`config.mk`:
```
export PLATFORM = asap7
export DESIGN_NAME = i4004_bus_sequencer_flat
export DESIGN_NICKNAME = d
export VERILOG_FILES = /design/src/rtl/i4004_bus_sequencer_pkg.sv /design/src/rtl/i4004_bus_sequencer_if.sv /design/src/rtl/i4004_bus_sequencer_phase_counter.sv /design/src/rtl/i4004_bus_sequencer.sv /design/src/flat_wrapper.sv
export SDC_FILE = /design/constraint.sdc
export NUM_CORES = 1
export LEC_CHECK = 0
export BUFFER_PORTS_ARGS = -buffer_cell BUFx2_ASAP7_75t_R
export CAP_MARGIN = 5
export CELL_PAD_IN_SITES_DETAIL_PLACEMENT = 2
export CELL_PAD_IN_SITES_GLOBAL_PLACEMENT = 2
export CORE_ASPECT_RATIO = 0.6
export CORE_MARGIN = 1
export CORE_UTILIZATION = 33
export CORNER = TC
export CTS_CLUSTER_DIAMETER = 5
export CTS_CLUSTER_SIZE = 30
export DETAILED_ROUTE_END_ITERATION = 12
export PLACE_DENSITY = 0.95
export SLEW_MARGIN = 0
export SYNTH_ARGS = -nofsm -noshare
export SYNTH_HDL_FRONTEND = slang
export SYNTH_HIERARCHICAL = 1
export SYNTH_MINIMUM_KEEP_SIZE = 0
export SYNTH_SLANG_ARGS = --single-unit
```
`constraint.sdc`:
```
# times in ps, capacitances in fF
create_clock -name sysclk -period 715 [get_ports sysclk]
set_clock_uncertainty 20 [all_clocks]
set_input_delay 0 -clock sysclk [delete_from_list [all_inputs] [get_ports sysclk]]
set_output_delay 0 -clock sysclk [all_outputs]
set_load 2 [all_outputs]
```
`src/rtl/i4004_bus_sequencer_pkg.sv`:
```
// Shared definitions for the i4004 bus sequencer.
//   - Phase encodings PH_A1..PH_X3 for the 8-phase instruction cycle.
//   - One-hot grant bit indices G_IP/G_SP/G_ALU.
//   - Bus owner enum plus helpers to classify phases and encode grants.
package i4004_bus_sequencer_pkg;

    localparam logic [2:0] PH_A1 = 3'd0;
    localparam logic [2:0] PH_A2 = 3'd1;
    localparam logic [2:0] PH_A3 = 3'd2;
    localparam logic [2:0] PH_M1 = 3'd3;
    localparam logic [2:0] PH_M2 = 3'd4;
    localparam logic [2:0] PH_X1 = 3'd5;
    localparam logic [2:0] PH_X2 = 3'd6;
    localparam logic [2:0] PH_X3 = 3'd7;

    localparam int unsigned G_IP  = 0;
    localparam int unsigned G_SP  = 1;
    localparam int unsigned G_ALU = 2;

    typedef enum logic [1:0] {
        OwnNone,
        OwnIp,
        OwnSp,
        OwnAlu
    } owner_e;

    // A1..A3: IP board drives the address nibbles.
    function automatic logic is_addr_phase(input logic [2:0] ph);
        return (ph == PH_A1) || (ph == PH_A2) || (ph == PH_A3);
    endfunction

    // M1/M2: opcode/operand fetched from the pads.
    function automatic logic is_fetch_phase(input logic [2:0] ph);
        return (ph == PH_M1) || (ph == PH_M2);
    endfunction

    // X2/X3: scratchpad or ALU may own the bus, otherwise pads are read.
    function automatic logic is_exec_io_phase(input logic [2:0] ph);
        return (ph == PH_X2) || (ph == PH_X3);
    endfunction

    function automatic logic [2:0] owner_grant(input owner_e own);
        logic [2:0] g;
        g = 3'b000;
        case (own)
            OwnIp:   g[G_IP]  = 1'b1;
            OwnSp:   g[G_SP]  = 1'b1;
            OwnAlu:  g[G_ALU] = 1'b1;
            default: g = 3'b000;
        endcase
        return g;
    endfunction

endpackage

```
`src/rtl/i4004_bus_sequencer_if.sv`:
```
// Board/pad side of the i4004 data bus.
//   master : the bus sequencer (drives pads, bus_data, grant, conflict)
//   slave  : the boards and pad cells (drive requests, owner nibbles, pad input)
// Signals:
//   ip_data, sp_req, sp_data, alu_req, alu_data : board requests and nibbles
//   data_in                                     : pad input nibble
//   data_out, data_dir                          : pad output nibble / drive enable
//   bus_data                                    : internal bus seen by all boards
//   grant                                       : one-hot {alu,sp,ip} owner
//   conflict                                    : sp/alu both requested in X2/X3
interface i4004_bus_sequencer_if;
    logic [3:0] ip_data;
    logic       sp_req;
    logic [3:0] sp_data;
    logic       alu_req;
    logic [3:0] alu_data;
    logic [3:0] data_in;
    logic [3:0] data_out;
    logic       data_dir;
    logic [3:0] bus_data;
    logic [2:0] grant;
    logic       conflict;

    modport master (
        input  ip_data, sp_req, sp_data, alu_req, alu_data, data_in,
        output data_out, data_dir, bus_data, grant, conflict
    );

    modport slave (
        output ip_data, sp_req, sp_data, alu_req, alu_data, data_in,
        input  data_out, data_dir, bus_data, grant, conflict
    );
endinterface

```
`src/rtl/i4004_bus_sequencer_phase_counter.sv`:
```
// Phase tracker for the 8-phase instruction cycle.
// Ports:
//   sysclk     : system clock
//   poc_n      : synchronous active-low reset
//   clk1, clk2 : one-sysclk phase-start and mid-phase strobes
//   phase      : current phase (A1=0 .. X3=7), registered
//   sync_pad   : high while phase is X3 (decoded)
//   clk2_first : combinational qualifier, first valid clk2 of this phase
//   proto_err  : registered pulse when clk1 and clk2 coincide
module i4004_bus_sequencer_phase_counter
    import i4004_bus_sequencer_pkg::*;
#(
    parameter logic [2:0] RESET_PHASE = 3'd7
) (
    input  logic       sysclk,
    input  logic       poc_n,
    input  logic       clk1,
    input  logic       clk2,
    output logic [2:0] phase,
    output logic       sync_pad,
    output logic       clk2_first,
    output logic       proto_err
);

    logic [2:0] phase_q, phase_d;
    logic       clk2_seen_q, clk2_seen_d;
    logic       proto_err_q, proto_err_d;

    always_ff @(posedge sysclk) begin
        if (!poc_n) begin
            phase_q     <= RESET_PHASE;
            clk2_seen_q <= 1'b0;
            proto_err_q <= 1'b0;
        end else begin
            phase_q     <= phase_d;
            clk2_seen_q <= clk2_seen_d;
            proto_err_q <= proto_err_d;
        end
    end

    always_comb begin
        phase_d     = phase_q;
        clk2_seen_d = clk2_seen_q;
        proto_err_d = clk1 & clk2;
        // clk1 wins a coincident strobe; the clk2 is discarded.
        clk2_first  = clk2 & ~clk1 & ~clk2_seen_q;

        if (clk1) begin
            phase_d     = phase_q + 3'd1;
            clk2_seen_d = 1'b0;
        end else if (clk2_first) begin
            clk2_seen_d = 1'b1;
        end
    end

    assign phase     = phase_q;
    assign sync_pad  = (phase_q == PH_X3);
    assign proto_err = proto_err_q;

endmodule

```
`src/rtl/i4004_bus_sequencer.sv`:
```
// Shared 4-bit data bus sequencer for the i4004.
// Tracks the instruction phase from clk1/clk2, grants the bus per phase to the
// IP, scratchpad or ALU board, and controls the pad drive direction.
// Ports:
//   sysclk     : system clock
//   poc_n      : synchronous active-low reset
//   clk1, clk2 : phase-start and mid-phase strobes
//   bus        : board/pad signals (master side)
//   phase      : current phase (A1=0 .. X3=7)
//   sync_pad   : high while phase is X3
//   proto_err  : pulse when clk1 and clk2 coincide
module i4004_bus_sequencer
    import i4004_bus_sequencer_pkg::*;
#(
    parameter logic [2:0] RESET_PHASE = 3'd7
) (
    input  logic                         sysclk,
    input  logic                         poc_n,
    input  logic                         clk1,
    input  logic                         clk2,
    i4004_bus_sequencer_if.master        bus,
    output logic [2:0]                   phase,
    output logic                         sync_pad,
    output logic                         proto_err
);

    logic       clk2_first;

    logic [3:0] data_out_q, data_out_d;
    logic       data_dir_q, data_dir_d;
    logic [3:0] bus_data_q, bus_data_d;
    logic [2:0] grant_q, grant_d;
    logic       conflict_q, conflict_d;
    owner_e     owner;

    i4004_bus_sequencer_phase_counter #(
        .RESET_PHASE (RESET_PHASE)
    ) u_phase_counter (
        .sysclk     (sysclk),
        .poc_n      (poc_n),
        .clk1       (clk1),
        .clk2       (clk2),
        .phase      (phase),
        .sync_pad   (sync_pad),
        .clk2_first (clk2_first),
        .proto_err  (proto_err)
    );

    always_ff @(posedge sysclk) begin
        if (!poc_n) begin
            data_out_q <= 4'h0;
            data_dir_q <= 1'b0;
            bus_data_q <= 4'h0;
            grant_q    <= 3'b000;
            conflict_q <= 1'b0;
        end else begin
            data_out_q <= data_out_d;
            data_dir_q <= data_dir_d;
            bus_data_q <= bus_data_d;
            grant_q    <= grant_d;
            conflict_q <= conflict_d;
        end
    end

    always_comb begin
        data_out_d = data_out_q;
        data_dir_d = data_dir_q;
        bus_data_d = bus_data_q;
        grant_d    = grant_q;
        conflict_d = 1'b0;
        owner      = OwnNone;

        if (clk1) begin
            // Release the pads at every phase boundary so there is always
            // at least one sysclk of turnaround between drivers.
            data_dir_d = 1'b0;
            grant_d    = 3'b000;
        end else if (clk2_first) begin
            if (is_addr_phase(phase)) begin
                owner = OwnIp;
            end else if (is_exec_io_phase(phase)) begin
                if (bus.sp_req) begin
                    owner = OwnSp;
                end else if (bus.alu_req) begin
                    owner = OwnAlu;
                end
                conflict_d = bus.sp_req & bus.alu_req;
            end

            grant_d = owner_grant(owner);

            unique case (owner)
                OwnIp: begin
                    data_out_d = bus.ip_data;
                    bus_data_d = bus.ip_data;
                    data_dir_d = 1'b1;
                end
                OwnSp: begin
                    data_out_d = bus.sp_data;
                    bus_data_d = bus.sp_data;
                    data_dir_d = 1'b1;
                end
                OwnAlu: begin
                    data_out_d = bus.alu_data;
                    bus_data_d = bus.alu_data;
                    data_dir_d = 1'b1;
                end
                OwnNone: begin
                    data_dir_d = 1'b0;
                    // X1 keeps the previous bus value; fetch and undriven
                    // X2/X3 read the pads.
                    if (is_fetch_phase(phase) || is_exec_io_phase(phase)) begin
                        bus_data_d = bus.data_in;
                    end
                end
            endcase
        end
    end

    assign bus.data_out = data_out_q;
    assign bus.data_dir = data_dir_q;
    assign bus.bus_data = bus_data_q;
    assign bus.grant    = grant_q;
    assign bus.conflict = conflict_q;

endmodule

```
`src/flat_wrapper.sv`:
```
// flat-port wrapper written by rule: the top's interface ports become plain ports
module i4004_bus_sequencer_flat import i4004_bus_sequencer_pkg::*;
#(
    parameter logic [2:0] RESET_PHASE = 3'd7
)
  (sysclk, poc_n, clk1, clk2, phase, sync_pad, proto_err, bus_ip_data, bus_sp_req, bus_sp_data, bus_alu_req, bus_alu_data, bus_data_in, bus_data_out, bus_data_dir, bus_bus_data, bus_grant, bus_conflict);
  i4004_bus_sequencer_if bus_i ();
  input  logic sysclk;
  input  logic poc_n;
  input  logic clk1;
  input  logic clk2;
  output logic [2:0] phase;
  output logic sync_pad;
  output logic proto_err;
  input wire logic [$bits(bus_i.ip_data)-1:0] bus_ip_data;
  input wire logic [$bits(bus_i.sp_req)-1:0] bus_sp_req;
  input wire logic [$bits(bus_i.sp_data)-1:0] bus_sp_data;
  input wire logic [$bits(bus_i.alu_req)-1:0] bus_alu_req;
  input wire logic [$bits(bus_i.alu_data)-1:0] bus_alu_data;
  input wire logic [$bits(bus_i.data_in)-1:0] bus_data_in;
  output wire logic [$bits(bus_i.data_out)-1:0] bus_data_out;
  output wire logic [$bits(bus_i.data_dir)-1:0] bus_data_dir;
  output wire logic [$bits(bus_i.bus_data)-1:0] bus_bus_data;
  output wire logic [$bits(bus_i.grant)-1:0] bus_grant;
  output wire logic [$bits(bus_i.conflict)-1:0] bus_conflict;
  assign bus_i.ip_data = bus_ip_data;
  assign bus_i.sp_req = bus_sp_req;
  assign bus_i.sp_data = bus_sp_data;
  assign bus_i.alu_req = bus_alu_req;
  assign bus_i.alu_data = bus_alu_data;
  assign bus_i.data_in = bus_data_in;
  assign bus_data_out = bus_i.data_out;
  assign bus_data_dir = bus_i.data_dir;
  assign bus_bus_data = bus_i.bus_data;
  assign bus_grant = bus_i.grant;
  assign bus_conflict = bus_i.conflict;
  i4004_bus_sequencer #(.RESET_PHASE(RESET_PHASE)) u_core (.sysclk(sysclk), .poc_n(poc_n), .clk1(clk1), .clk2(clk2), .bus(bus_i), .phase(phase), .sync_pad(sync_pad), .proto_err(proto_err));
endmodule
```
Yosys cells after proc, flatten, opt, wreduce, memory -nomap -nowiden
Index checks and enable logic that the tools add are counted.

storage, ports and cells
  register bits = 18
  latch bits = 0
  RAM bits = 0
  memory bits (read-only) = 0
  bits of input ports = 22
  output and inout bits = 18
  logic and storage cells = 54
  memories = 0

cells by class
  $add $sub $neg = 1
  multiply operators = 0
  divide/modulo/power cells = 0
  magnitude comparators = 0
  equality and inequality tests = 10
  shifts and indexed selects = 0
  multiplexer cells = 13
  bitwise gates (word level) = 9
  reductions and logical operators = 13

operators with widths
  operator                                                               number
  4-bit one-hot mux with 4 select lines                                  1
  2-bit two-way mux                                                      6
  4-bit one-hot mux with 3 select lines                                  1
  3-bit equality test, second input constant                             3
  3-bit by 2-bit equality test with 1-bit output, second input constant  2
  3-bit AND reduction                                                    2
  1-bit logical OR                                                       5
  1-bit NOT                                                              5
  5-bit OR reduction                                                     1
  1-bit AND                                                              4
  2-bit equality test, second input constant                             2
  4-bit two-way mux                                                      1
  3-bit by 1-bit adder with 3-bit output, second input constant          1
  3-bit by 1-bit equality test with 1-bit output, second input constant  1
  3-bit logical NOT                                                      1
  1-bit two-way mux                                                      3
  3-bit nonzero test                                                     1
  3-bit OR reduction                                                     1
  2-bit by 1-bit equality test with 1-bit output, second input constant  1
  2-bit logical NOT                                                      1
  2-bit by 1-bit != test with 1-bit output, second input constant        1
  1-bit one-hot mux with 2 select lines                                  1
  2-bit OR reduction                                                     1

Longest topological paths before layout
Gate-level depths: netlist of the first run.

  word-level depth = 9
  depth in mapped cells = 8

Cells and area by module
The synthesis of the first run kept the hierarchy.

modules (own cells, without submodules)
  module                             instances  cells each  area an instance (um^2)
  i4004_bus_sequencer                1          115         12.962
  i4004_bus_sequencer_phase_counter  1          26          3.135

Worst setup path after synthesis of the first run
OpenSTA, ideal clock, no wires.

  kind = register -> register
  start point = register u_core.u_phase_counter.phase_q[2] (netlist: u_core/u_phase_counter/phase[2])
  end point = register u_core.data_out_q[0] (netlist: u_core/bus.data_out[0])
  library setup time = 6.2 ps
  data arrival time = 266.7 ps
  slack = 422.1 ps
  cell stages (with the launch flop) = 9
  period minus slack after synthesis = 292.9 ps
  path through = DFFHQNx1 > INVx1 > BUFx6f > OA211x2 > BUFx6f > OA211x2 > BUFx6f > OA21x2 > OA31x2

on the way
  longest elaborated chain between the ends = 9

RTL lines
  item                                                                                          line                                                          RTL
  start, declared                                                                               i4004_bus_sequencer_phase_counter.sv:25                       logic [2:0] phase_q, phase_d;
  start signal, assigned                                                                        i4004_bus_sequencer_phase_counter.sv:35                       phase_q <= phase_d;
  3-bit equality test (tied with other cells)                                                   i4004_bus_sequencer_pkg.sv:39                                 return (ph == PH_X2) || (ph == PH_X3);
  1-bit logical OR (on tied branches)                                                           i4004_bus_sequencer_pkg.sv:39, i4004_bus_sequencer_pkg.sv:29
  2-bit two-way mux / 1-bit logical OR (equally long branches)                                  i4004_bus_sequencer.sv:81, i4004_bus_sequencer_pkg.sv:29
  2-bit two-way mux *                                                                           i4004_bus_sequencer.sv:79                                     if (is_addr_phase(phase)) begin
  2-bit two-way mux *                                                                           i4004_bus_sequencer.sv:78                                     end else if (clk2_first) begin
  2-bit two-way mux *                                                                           i4004_bus_sequencer.sv:73                                     if (clk1) begin
  2-bit by 1-bit equality test with 1-bit output / 2-bit equality test (equally long branches)  i4004_bus_sequencer.sv:92                                     unique case (owner)
  3-bit nonzero test (no source line)                                                           n/a
  3-bit AND reduction (no source line)                                                          n/a
  end signal, assigned                                                                          i4004_bus_sequencer.sv:57                                     data_out_q <= data_out_d;
  end, declared                                                                                 i4004_bus_sequencer.sv:29                                     logic [3:0] data_out_q, data_out_d;

Mark *: on every way between the ends. The rest lies on a longest branch, timed or not. The select of a mux whose other input is x is not followed.
A chain may end at the register's enable or synchronous reset.

Worst setup path in the final report of the first run
Ends and elaborated chain as after synthesis.

==> flow_summary.json, run 1 <==
{
  "detail-route-antenna-nets": 0,
  "clock_path_buffers": 2,
  "cp_common_cell": "OA211x2",
  "hold_buffers": 45,
  "yosys.cell_count.top_type": "INVx1",
  "globalplace.congestion": 0.536,
  "yosys_warnings": 34,
  "clk_latency_ps": 48,
  "rows": 19,
  "hold_path_class": "primary input to flip-flop",
  "path_cells": "INVx1, OA211x2, OA211x2, OA21x2, OA31x2, BUFx2",
  "syn-instance-count": 141,
  "die_area_um2": 81.6,
  "r2r_slack_ps": 366,
  "clk_pin_slew_ps": 35,
  "dieHeight_um": 7.41,
  "setup_ws_ps": 366,
  "n_fill_cell": 354,
  "fin_setup_tns_ps": 0,
  "root_buffer": "BUFx2",
  "yosysTopAreaCell": "DFFHQNx1",
  "status": "finished clean",
  "synth_area_leaders": "DFFHQNx1 (33%), OA21x2 (10%), INVx1 (7.9%)",
  "yosys.area.top_type_share_pct": 32.6,
  "h-tree-depth": 1,
  "nets": 245,
  "grt_pass1_vias": 1588,
  "cp-start-kind": "flip-flop",
  "ys_ff_latch": 18,
  "r2r-start": "u_core/u_phase_counter/phase[2]",
  "relSlewSlack_pct": 69.9,
  "peakVddDrop_v": 0.00104,
  "p_comb_share_pct": 38.3,
  "tightest_slew_ps": 96.4,
  "cts_tree": "built",
  "place_ws_ps": 406,
  "critPathSlowestCell": "OA211x2",
  "drv_cap": 0,
  "slowest_delay_ps": 76,
  "crit_fanout": 12,
  "reg2reg_to": "u_core/bus.data_out[0]",
  "p_sw_w": 0.0000254,
  "synth_cell_types": 27,
  "hold_start": "bus_alu_req",
  "drtPass1Iterations": 3,
  "die_w_um": 11.0,
  "cts_setup_buffers": 0,
  "synth_commonest_cells": "INVx1 (29), DFFHQNx1 (18), OA21x2 (16)",
  "leakagePower_nw": 20.7,
  "fmax_mhz": 2860,
  "place_hpwl_um": 326,
  "synth_nets": 163,
  "p_int_w": 0.0000505,
  "ctsResizeCount": 0,
  "grt_usage_pct": 8.32,
  "cts_num_sinks": 18,
  "post_drt_wl_per_cell_um": 2.06,
  "final-setup-viol-count": 0,
  "via_per_inst": 5.92,
  "swShare_pct": 33.5,
  "crit_required_ps": 741,
  "finalHoldViolCount": 0,
  "pwr-share-seq_pct": 43.0,
  "layoutNonFillerInstCount": 259,
  "rsz0062_at_grt": "false",
  "ios": 40,
  "finalWorstPathRequiredPeriod_ps": 349,
  "avgSynthCellArea_um2": 0.114,
  "async_flop_share_pct": 0,
  "rr_worst_depth": 6,
  "drt_wl_total_um": 533,
  "hold-path-endpoint": "u_core/bus.grant[2]",
  "port_buffers": 39,
  "crit_path_end_kind": "flip-flop",
  "grt_max_degree": 13,
  "overflow": 0,
  "worst-setup-path-type": "flip-flop to flip-flop",
  "drive_gt1_share_pct": 57.0,
  "place_area_um2": 19.3,
  "powerDensity_nw_per_um2": 3330,
  "power.share.clock_pct": 18.7,
  "syn2layout_area_growth_pct": 41.7,
  "dp_cells": 211,
  "core_area_um2": 46.0,
  "synth_ff_type": "DFFHQNx1",
  "fin_area_um2": 22.8,
  "drt_iter0_markers": 29,
  "ys_seq_area_share_pct": 32.6,
  "whs_path_depth": 4,
  "slew_viol_final": 0,
  "cts-buffers-inserted": 3,
  "n_antenna_cell": 0,
  "grt_pass1_wl_um": 848,
  "vias": 1532,
  "drc": 0,
  "start_util_pct": 35.0,
  "syn_area_um2": 16.1,
  "layout_worst_path_cycle_share_pct": 48.8,
  "worstPathArrival_ps": 375
}
cell usage in the layout (no fill, tap or decap):
cell type / instances
BUFx2: 87
INVx1: 29
DFFHQNx1: 18
OA21x2: 16
NAND2x1: 13
AO21x1: 7
NOR2x1: 6
OAI21x1: 6
OA211x2: 5
AND2x2: 4
AND3x1: 4
OR2x4: 4
AOI21x1: 4
OR3x1: 4
OA22x2: 3
INVx2: 2
AO221x1: 1
OR2x2: 1
OA31x2: 1
AND4x1: 1
AND5x1: 1
INVx3: 1
OR4x1: 1
AO21x2: 1
XOR2x2: 1
layer usage:
layer / GRT usage (%) / wire (µm) / up-vias
M5: 2.34 / 15 / 0
M1: - / - / 614
M6: 0 / 0 / 0
M2: 17.8 / 224 / 831
M7: 0 / 0 / -
M4: 2.89 / 34 / 20
M3: 17.3 / 258 / 67
worst max path at each step:
stage                                          from                endpoint  slack (ps)  cells after the start
floorplan           u_core/u_phase_counter/phase[2]  u_core/bus.data_out[0]         422                      8
global placement    u_core/u_phase_counter/phase[2]  u_core/bus.data_out[0]         416                      5
detailed placement  u_core/u_phase_counter/phase[2]  u_core/bus.data_out[0]         406                      5
CTS                 u_core/u_phase_counter/phase[2]  u_core/bus.data_out[0]         381                      6
global route        u_core/u_phase_counter/phase[2]  u_core/bus.data_out[0]         361                      6
finish              u_core/u_phase_counter/phase[2]  u_core/bus.data_out[0]         366                      6
worst max-delay path: cells and delay by family, from the launching register on:
family,cells,cell delay [ps]
buffers and inverters,2,66
AO/OA/AOI/OAI,4,192
flip-flops,1,66
logic make-up (layout without fill, tap and decap cells):
group / Yosys count / in the layout / share of synthesized area (%)
XOR/XNOR: 1 / 1 / 0.996
buffers and inverters: 39 / 119 / 13.7
AND/OR/NAND/NOR: 39 / 39 / 22.3
AO/OA/AOI/OAI: 44 / 44 / 30.4
flip-flops: 18 / 18 / 32.6
state kept, by name (all words and copies together) (netlist names):
register	flops
u_core/bus.bus_data	4
u_core/bus.conflict	1
u_core/bus.data_dir	1
u_core/bus.data_out	4
u_core/bus.grant	3
u_core/u_phase_counter/clk2_seen_q	1
u_core/u_phase_counter/phase	3
u_core/u_phase_counter/proto_err	1
per-stage QoR:
step / hold WS, ps / utilization (%) / power (W)
floorplan: -23.9 / - / 0.0000524
global placement: 2.83 / 42.0 / 0.0000566
detailed placement: 3.23 / 42.0 / 0.0000571
CTS: 0.118 / 49.6 / 0.0000752
global route: 0.380 / 49.6 / 0.0000781
finish: 1.12 / 49.6 / 0.0000760
cell type report:
type | count | area (µm²) | area share, %
Multi-Input combinational cell | 84 | 8.65 | 37.9
Timing Repair Buffer | 84 | 6.12 | 26.9
Sequential cell | 18 | 5.25 | 23.0
Inverter | 32 | 1.46 | 6.39
Tap cell | 38 | 1.11 | 4.86
Clock buffer | 3 | 0.219 | 0.959
power by group through the flow:
stage	logic, W	clock network (W)	registers, W
2_1_floorplan	0.0000185	0	0.0000338
3_3_place_gp	0.0000227	0	0.0000339
3_5_place_dp	0.0000231	0	0.0000340
4_1_cts	0.0000284	0.0000142	0.0000327
5_1_grt	0.0000303	0.0000149	0.0000328
6_report	0.0000291	0.0000142	0.0000327
(Power assumes the default switching activity.)
==> inputs of run 2 (changes only) <==
- ABC_AREA: not set -> 1
- CORE_UTILIZATION: 33 -> 28
- PLACE_DENSITY: 0.95 -> 0.86
- clock period: 715 -> 280 ps (I/O delays scaled with it)
==> run 2 against run 1 <==
Net effect: synthesized cell count fell by 9.2%; first-iteration DRC count fell by 41%; via count fell by 0.85%; global-route usage fell by 0.97 points; die area rose by 11%; final cell count rose by 6.2%; power rose to 2.7 times the previous value; hold slack improved by 2.5 ps; combinational power rose to 2.7 times the previous value; sequential power rose to 2.6 times the previous value; routed wire length fell by 3.9%; count of clock-buffer cells in the layout rose by 1.
==> flow_summary.json, run 2 <==
{
  "grt_max_degree": 11,
  "h-tree-depth": 1,
  "critPathSlowestCell": "DFFHQNx1",
  "n_antenna_cell": 0,
  "fin_setup_tns_ps": 0,
  "ys_ff_latch": 18,
  "die_w_um": 11.6,
  "port_buffers": 39,
  "dieHeight_um": 7.77,
  "cp-start-kind": "flip-flop",
  "finalHoldViolCount": 0,
  "drv_cap": 0,
  "synth_ff_type": "DFFHQNx1",
  "tightest_slew_ps": 91.7,
  "synth_nets": 150,
  "syn2layout_area_growth_pct": 57.7,
  "hold_path_class": "primary input to flip-flop",
  "clk_pin_slew_ps": 32,
  "drt_wl_total_um": 512,
  "vias": 1519,
  "rows": 21,
  "worst-setup-path-type": "flip-flop to flip-flop",
  "setup_ws_ps": 17.3,
  "route.m4.wl_um": 33,
  "nets": 256,
  "layout_common_cells": "BUFx2 (101), INVx1 (23), DFFHQNx1 (18), AOI21x1 (15), NAND2x1 (13)",
  "hold_ws_ps": 3.57,
  "ios": 40,
  "rsz0062_at_grt": "false",
  "worstPathArrival_ps": 277,
  "cts_setup_buffers": 0,
  "root_buffer": "BUFx2",
  "fmax_mhz": 3810,
  "fin_area_um2": 24.5,
  "clk_latency_ps": 45,
  "start_util_pct": 28.7,
  "via_per_inst": 5.52,
  "syn_area_um2": 15.6,
  "core_area_um2": 54.2,
  "grt_pass1_vias": 1667,
  "route.layer.m2.wl_um": 205,
  "finalWorstPathRequiredPeriod_ps": 263,
  "die_area_um2": 90.3,
  "avgSynthCellArea_um2": 0.122,
  "crit_required_ps": 294,
  "yosys.cell_count.top_type": "INVx1",
  "layout_worst_path_cycle_share_pct": 93.8,
  "slowest_delay_ps": 59,
  "leakagePower_nw": 20.8,
  "place_hpwl_um": 331,
  "yosys.area.top_type_share_pct": 33.7,
  "place_area_um2": 19.9,
  "yosysTopAreaCell": "DFFHQNx1",
  "syn-instance-count": 128,
  "final_common_cell": "BUFx2",
  "clock_path_buffers": 2,
  "synth_area_leaders": "DFFHQNx1 (34%), AOI21x1 (11%), OAI21x1 (9.0%)",
  "place_ws_ps": 2.68,
  "drive_gt1_share_pct": 52.8,
  "async_flop_share_pct": 0,
  "drt_iter0_markers": 17,
  "drtPass1Iterations": 2,
  "drc": 0,
  "wl_m3_um": 244,
  "cts_tree": "built",
  "ys_seq_area_share_pct": 33.7,
  "peakVddDrop_v": 0.00235,
  "slew_viol_final": 0,
  "relSlewSlack_pct": 71.3,
  "yosys_warnings": 34,
  "cts_num_sinks": 18,
  "globalplace.congestion": 0.510,
  "post_drt_wl_per_cell_um": 1.86,
  "detail-route-antenna-nets": 0,
  "powerDensity_nw_per_um2": 8340,
  "synth_commonest_cells": "INVx1 (24), DFFHQNx1 (18), AOI21x1 (15)",
  "status": "finished clean",
  "grt_pass1_wl_um": 830,
  "path_cells": "AND3x1, INVx2, NOR2x1, OAI21x1, AO21x1, AOI21x1",
  "grt_usage_pct": 7.36,
  "whs_path_depth": 6,
  "rr_worst_depth": 6,
  "final-setup-viol-count": 0,
  "overflow": 0,
  "synth_cell_types": 19,
  "crit_path_end_kind": "flip-flop",
  "crit_fanout": 8,
  "cts-buffers-inserted": 3
}
-- run 2: final cells by class --
type / count / area [µm²]
clock buffers: 4 / 0.335
fillers: 396 / 29.7
inverters: 30 / 1.44
multi-input cells: 80 / 8.88
flip-flops and latches: 18 / 5.25
well taps: 42 / 1.22
repair buffers: 101 / 7.41
-- run 2: power by group --
group	switching (W)	internal, W	leakage (nW)
Combinational	0.0000431	0.0000354	16.4
Sequential	0.00000335	0.0000811	3.99
Clock	0.0000242	0.0000176	0.341
Total	0.0000706	0.000134	20.8
-- run 2: kinds of logic (layout without fill, tap and decap cells) --
family,Yosys count,in the layout,share of synthesized area [%]
AOI/OAI and AO/OA,37,37,26.5
xor gates and xnor gates,1,1,1.03
buffers and inverters,30,135,9.18
DFF,18,18,33.7
and+or+nand+nor,42,42,29.5
-- run 2: final timing paths --
kind	start	endpoint	slack, ps
setup / recovery	u_core/u_phase_counter/clk2_seen_q	u_core/bus.bus_data[1]	17
hold / removal	bus_data_in[2]	u_core/bus.bus_data[2]	4
setup reg to reg	u_core/u_phase_counter/clk2_seen_q	u_core/bus.bus_data[1]	17
hold reg to reg	u_core/bus.bus_data[0]	u_core/bus.bus_data[0]	46
-- run 2: repair_timing --
action | CTS | global route
endpoints found under the setup margin | 0 | 8
endpoints found under the hold margin | 16 | 0
hold buffers | 59 | 0
resized for setup | 0 | 1
-- run 2: stage by stage --
| step | utilization, % | total power [W] | instances |
|---|---|---|---|
| floorplan | - | 0.000130 | 128 |
| global placement | 36.7 | 0.000148 | 212 |
| detailed placement | 36.7 | 0.000150 | 212 |
| CTS | 45.3 | 0.000205 | 275 |
| global route | 45.3 | 0.000212 | 275 |
| finish | 45.3 | 0.000205 | 275 |
-- run 2: routing by layer --
layer  track usage (%)  part of all wire [%]
M7                   0                     0
M6                   0                     0
M5                2.47                   5.5
M4                1.94                   6.4
M3                15.8                    48
M2                15.4                    40
-- run 2: critical path: cells and delay by family (launching register included) --
| family | cells | cell delay (ps) |
|---|---|---|
| buffers and inverters | 1 | 23 |
| AND/OR/NAND/NOR | 2 | 59 |
| AO/OA/AOI/OAI | 3 | 87 |
| flip-flops | 1 | 59 |
==> inputs of run 3 (changes only) <==
- CORE_UTILIZATION: 28 -> 29
- CTS_BUF_LIST: not set -> BUFx4_ASAP7_75t_R BUFx8_ASAP7_75t_R
- PLACE_DENSITY: 0.86 -> 0.88
==> run 3 against run 2 <==
Net effect: the run now ends with hold timing unresolved; final cell count increased by 1.8%; sequential share of layout area decreased by 0.57 points; hold slack got worse by 4.2 ps; power increased by 10%; sequential cell count unchanged; maximum frequency decreased by 3.3%; clock power increased by 37%; non-clock buffer count increased by 7; count of clock-buffer cells in the layout unchanged; critical endpoint is now u_core/bus.data_out[0]; largest cell class unchanged.
==> flow_summary.json, run 3 (same netlist as run 2, synthesis figures left out) <==
{
  "hold-path-endpoint": "u_core/bus.bus_data[0]",
  "final_common_cell": "BUFx2",
  "p_comb_share_pct": 37.3,
  "fin_setup_tns_ps": 0,
  "die_area_um2": 87.9,
  "clock_path_buffers": 2,
  "leakagePower_nw": 22.2,
  "drt_iter0_markers": 17,
  "via_per_inst": 5.58,
  "r2r_slack_ps": 9,
  "port_buffers": 39,
  "clk_pin_slew_ps": 22,
  "swShare_pct": 32.8,
  "layout_worst_path_cycle_share_pct": 97.0,
  "globalplace.congestion": 0.538,
  "slew_viol_final": 0,
  "drc": 0,
  "fin_area_um2": 25.2,
  "post_drt_wl_per_cell_um": 1.95,
  "worst-path-buf-inv": 5,
  "drt_wl_total_um": 545,
  "route.m4.wl_um": 35,
  "cts_tree": "built",
  "cts-buffers-inserted": 3,
  "fin_util_pct": 49.7,
  "layoutNonFillerInstCount": 280,
  "ios": 40,
  "crit_required_ps": 303,
  "p_int_w": 0.000152,
  "rsz0062_at_grt": "false",
  "critPathSlowestCell": "DFFHQNx1",
  "critPathTopFamily": "buffers and inverters",
  "reg2reg_to": "u_core/bus.data_out[0]",
  "overflow": 0,
  "final-setup-viol-count": 0,
  "rr_worst_depth": 9,
  "core_area_um2": 50.7,
  "nets": 263,
  "whs_path_depth": 6,
  "power.share.clock_pct": 25.4,
  "dp_cells": 212,
  "place_area_um2": 20.0,
  "relSlewSlack_pct": 70.7,
  "finalWorstPathRequiredPeriod_ps": 271,
  "slowest_delay_ps": 67,
  "drive_gt1_share_pct": 54.2,
  "grt_max_degree": 11,
  "clk_latency_ps": 52,
  "p_sw_w": 0.0000740,
  "hold_ws_ps": -0.626,
  "grt_pass1_wl_um": 844,
  "rows": 20,
  "peakVddDrop_v": 0.00316,
  "fmax_mhz": 3680,
  "worstSetupPathDepth": 9,
  "grt_usage_pct": 7.76,
  "worstPathArrival_ps": 294,
  "r2r-start": "u_core/u_phase_counter/phase[2]",
  "startpoint": "u_core/u_phase_counter/phase[2]",
  "drtPass1Iterations": 4,
  "cp-start-kind": "flip-flop",
  "h-tree-depth": 1,
  "crit_fanout": 6,
  "detail-route-antenna-nets": 0,
  "crit_path_end_kind": "flip-flop",
  "hold_path_class": "primary input to flip-flop",
  "route.layer.m2.wl_um": 219,
  "layout_common_cells": "BUFx2 (100), INVx1 (23), DFFHQNx1 (18), AOI21x1 (15), NAND2x1 (13)",
  "place_hpwl_um": 329,
  "drv_cap": 0,
  "worst-setup-path-type": "flip-flop to flip-flop",
  "grt_pass1_vias": 1629,
  "n_antenna_cell": 0,
  "violations": "hold timing",
  "die_w_um": 11.5,
  "tightest_slew_ps": 93.6,
  "pwr-share-seq_pct": 37.3,
  "start_util_pct": 30.7,
  "status": "finished, violations left",
  "hold_start": "bus_data_in[0]",
  "finalHoldViolCount": 1,
  "dieHeight_um": 7.67,
  "powerDensity_nw_per_um2": 8950,
  "vias": 1563,
  "path_cells": "INVx2, NAND2x2, BUFx3, OAI21x1, BUFx2, NAND3x1, BUFx2, OAI21x1, INVx2",
  "n_fill_cell": 372,
  "root_buffer": "BUFx4",
  "dr.max_layer_used": "M5",
  "cts_num_sinks": 18,
  "syn2layout_area_growth_pct": 62.0,
  "wl_m3_um": 266
}
## run 3: power by group through the flow
| stage | combinational (W) | sequential (W) | clock [W] |
|---|---|---|---|
| 2_1_floorplan | 0.0000424 | 0.0000876 | 0 |
| 3_3_place_gp | 0.0000629 | 0.0000869 | 0 |
| 3_5_place_dp | 0.0000644 | 0.0000871 | 0 |
| 4_1_cts | 0.0000815 | 0.0000840 | 0.0000574 |
| 5_1_grt | 0.0000881 | 0.0000844 | 0.0000592 |
| 6_report | 0.0000842 | 0.0000842 | 0.0000573 |
## run 3: worst max path at each step
stage | end | slack (ps)
CTS | u_core/bus.data_out[1] | 7
detailed placement | u_core/bus.data_out[0] | 10
global placement | u_core/bus.data_out[2] | 21
finish | u_core/bus.data_out[0] | 9
global route | u_core/bus.data_out[0] | 0.5
floorplan | u_core/bus.data_out[0] | 9
## run 3: through the flow
step	setup WS, ps	total power, W
after floorplan	9.44	0.000130
after global placement	20.6	0.000150
after detailed placement	10.3	0.000152
after CTS	6.79	0.000223
after global routing	0.546	0.000232
final	8.52	0.000226
## run 3: area by class of cell
type                    instances  area [µm²]  area share, %
clock buffers                   4       0.481           1.91
inverters                      30        1.44           5.73
multi-input cells              80        8.88           35.2
flip-flops and latches         18        5.25           20.8
well taps                      40        1.17           4.63
repair buffers                108        7.99           31.7
## run 3: worst register-to-register path, stage delays in order, from the launching register on
cell and delay [ps]:
DFFHQNx1 67, INVx2 27, NAND2x2 24, BUFx3 29, OAI21x1 12, BUFx2 22
NAND3x1 17, BUFx2 22, OAI21x1 12, INVx2 10
## run 3: metal layers
layer / up-vias / track usage, %
M5: 0 / 2.56
M4: 29 / 2.15
M3: 77 / 16.3
M2: 821 / 16.6
M7: - / 0
M6: 0 / 0
M1: 636 / -
## run 3: repair_timing
| item | 4_1_cts | 5_1_grt |
|---|---|---|
| endpoints found under the setup margin | 0 | 8 |
| gates resized for setup | 0 | 1 |
| endpoints found under the hold margin | 16 | 0 |
| hold buffers | 61 | 0 |
| setup buffers | 0 | 3 |
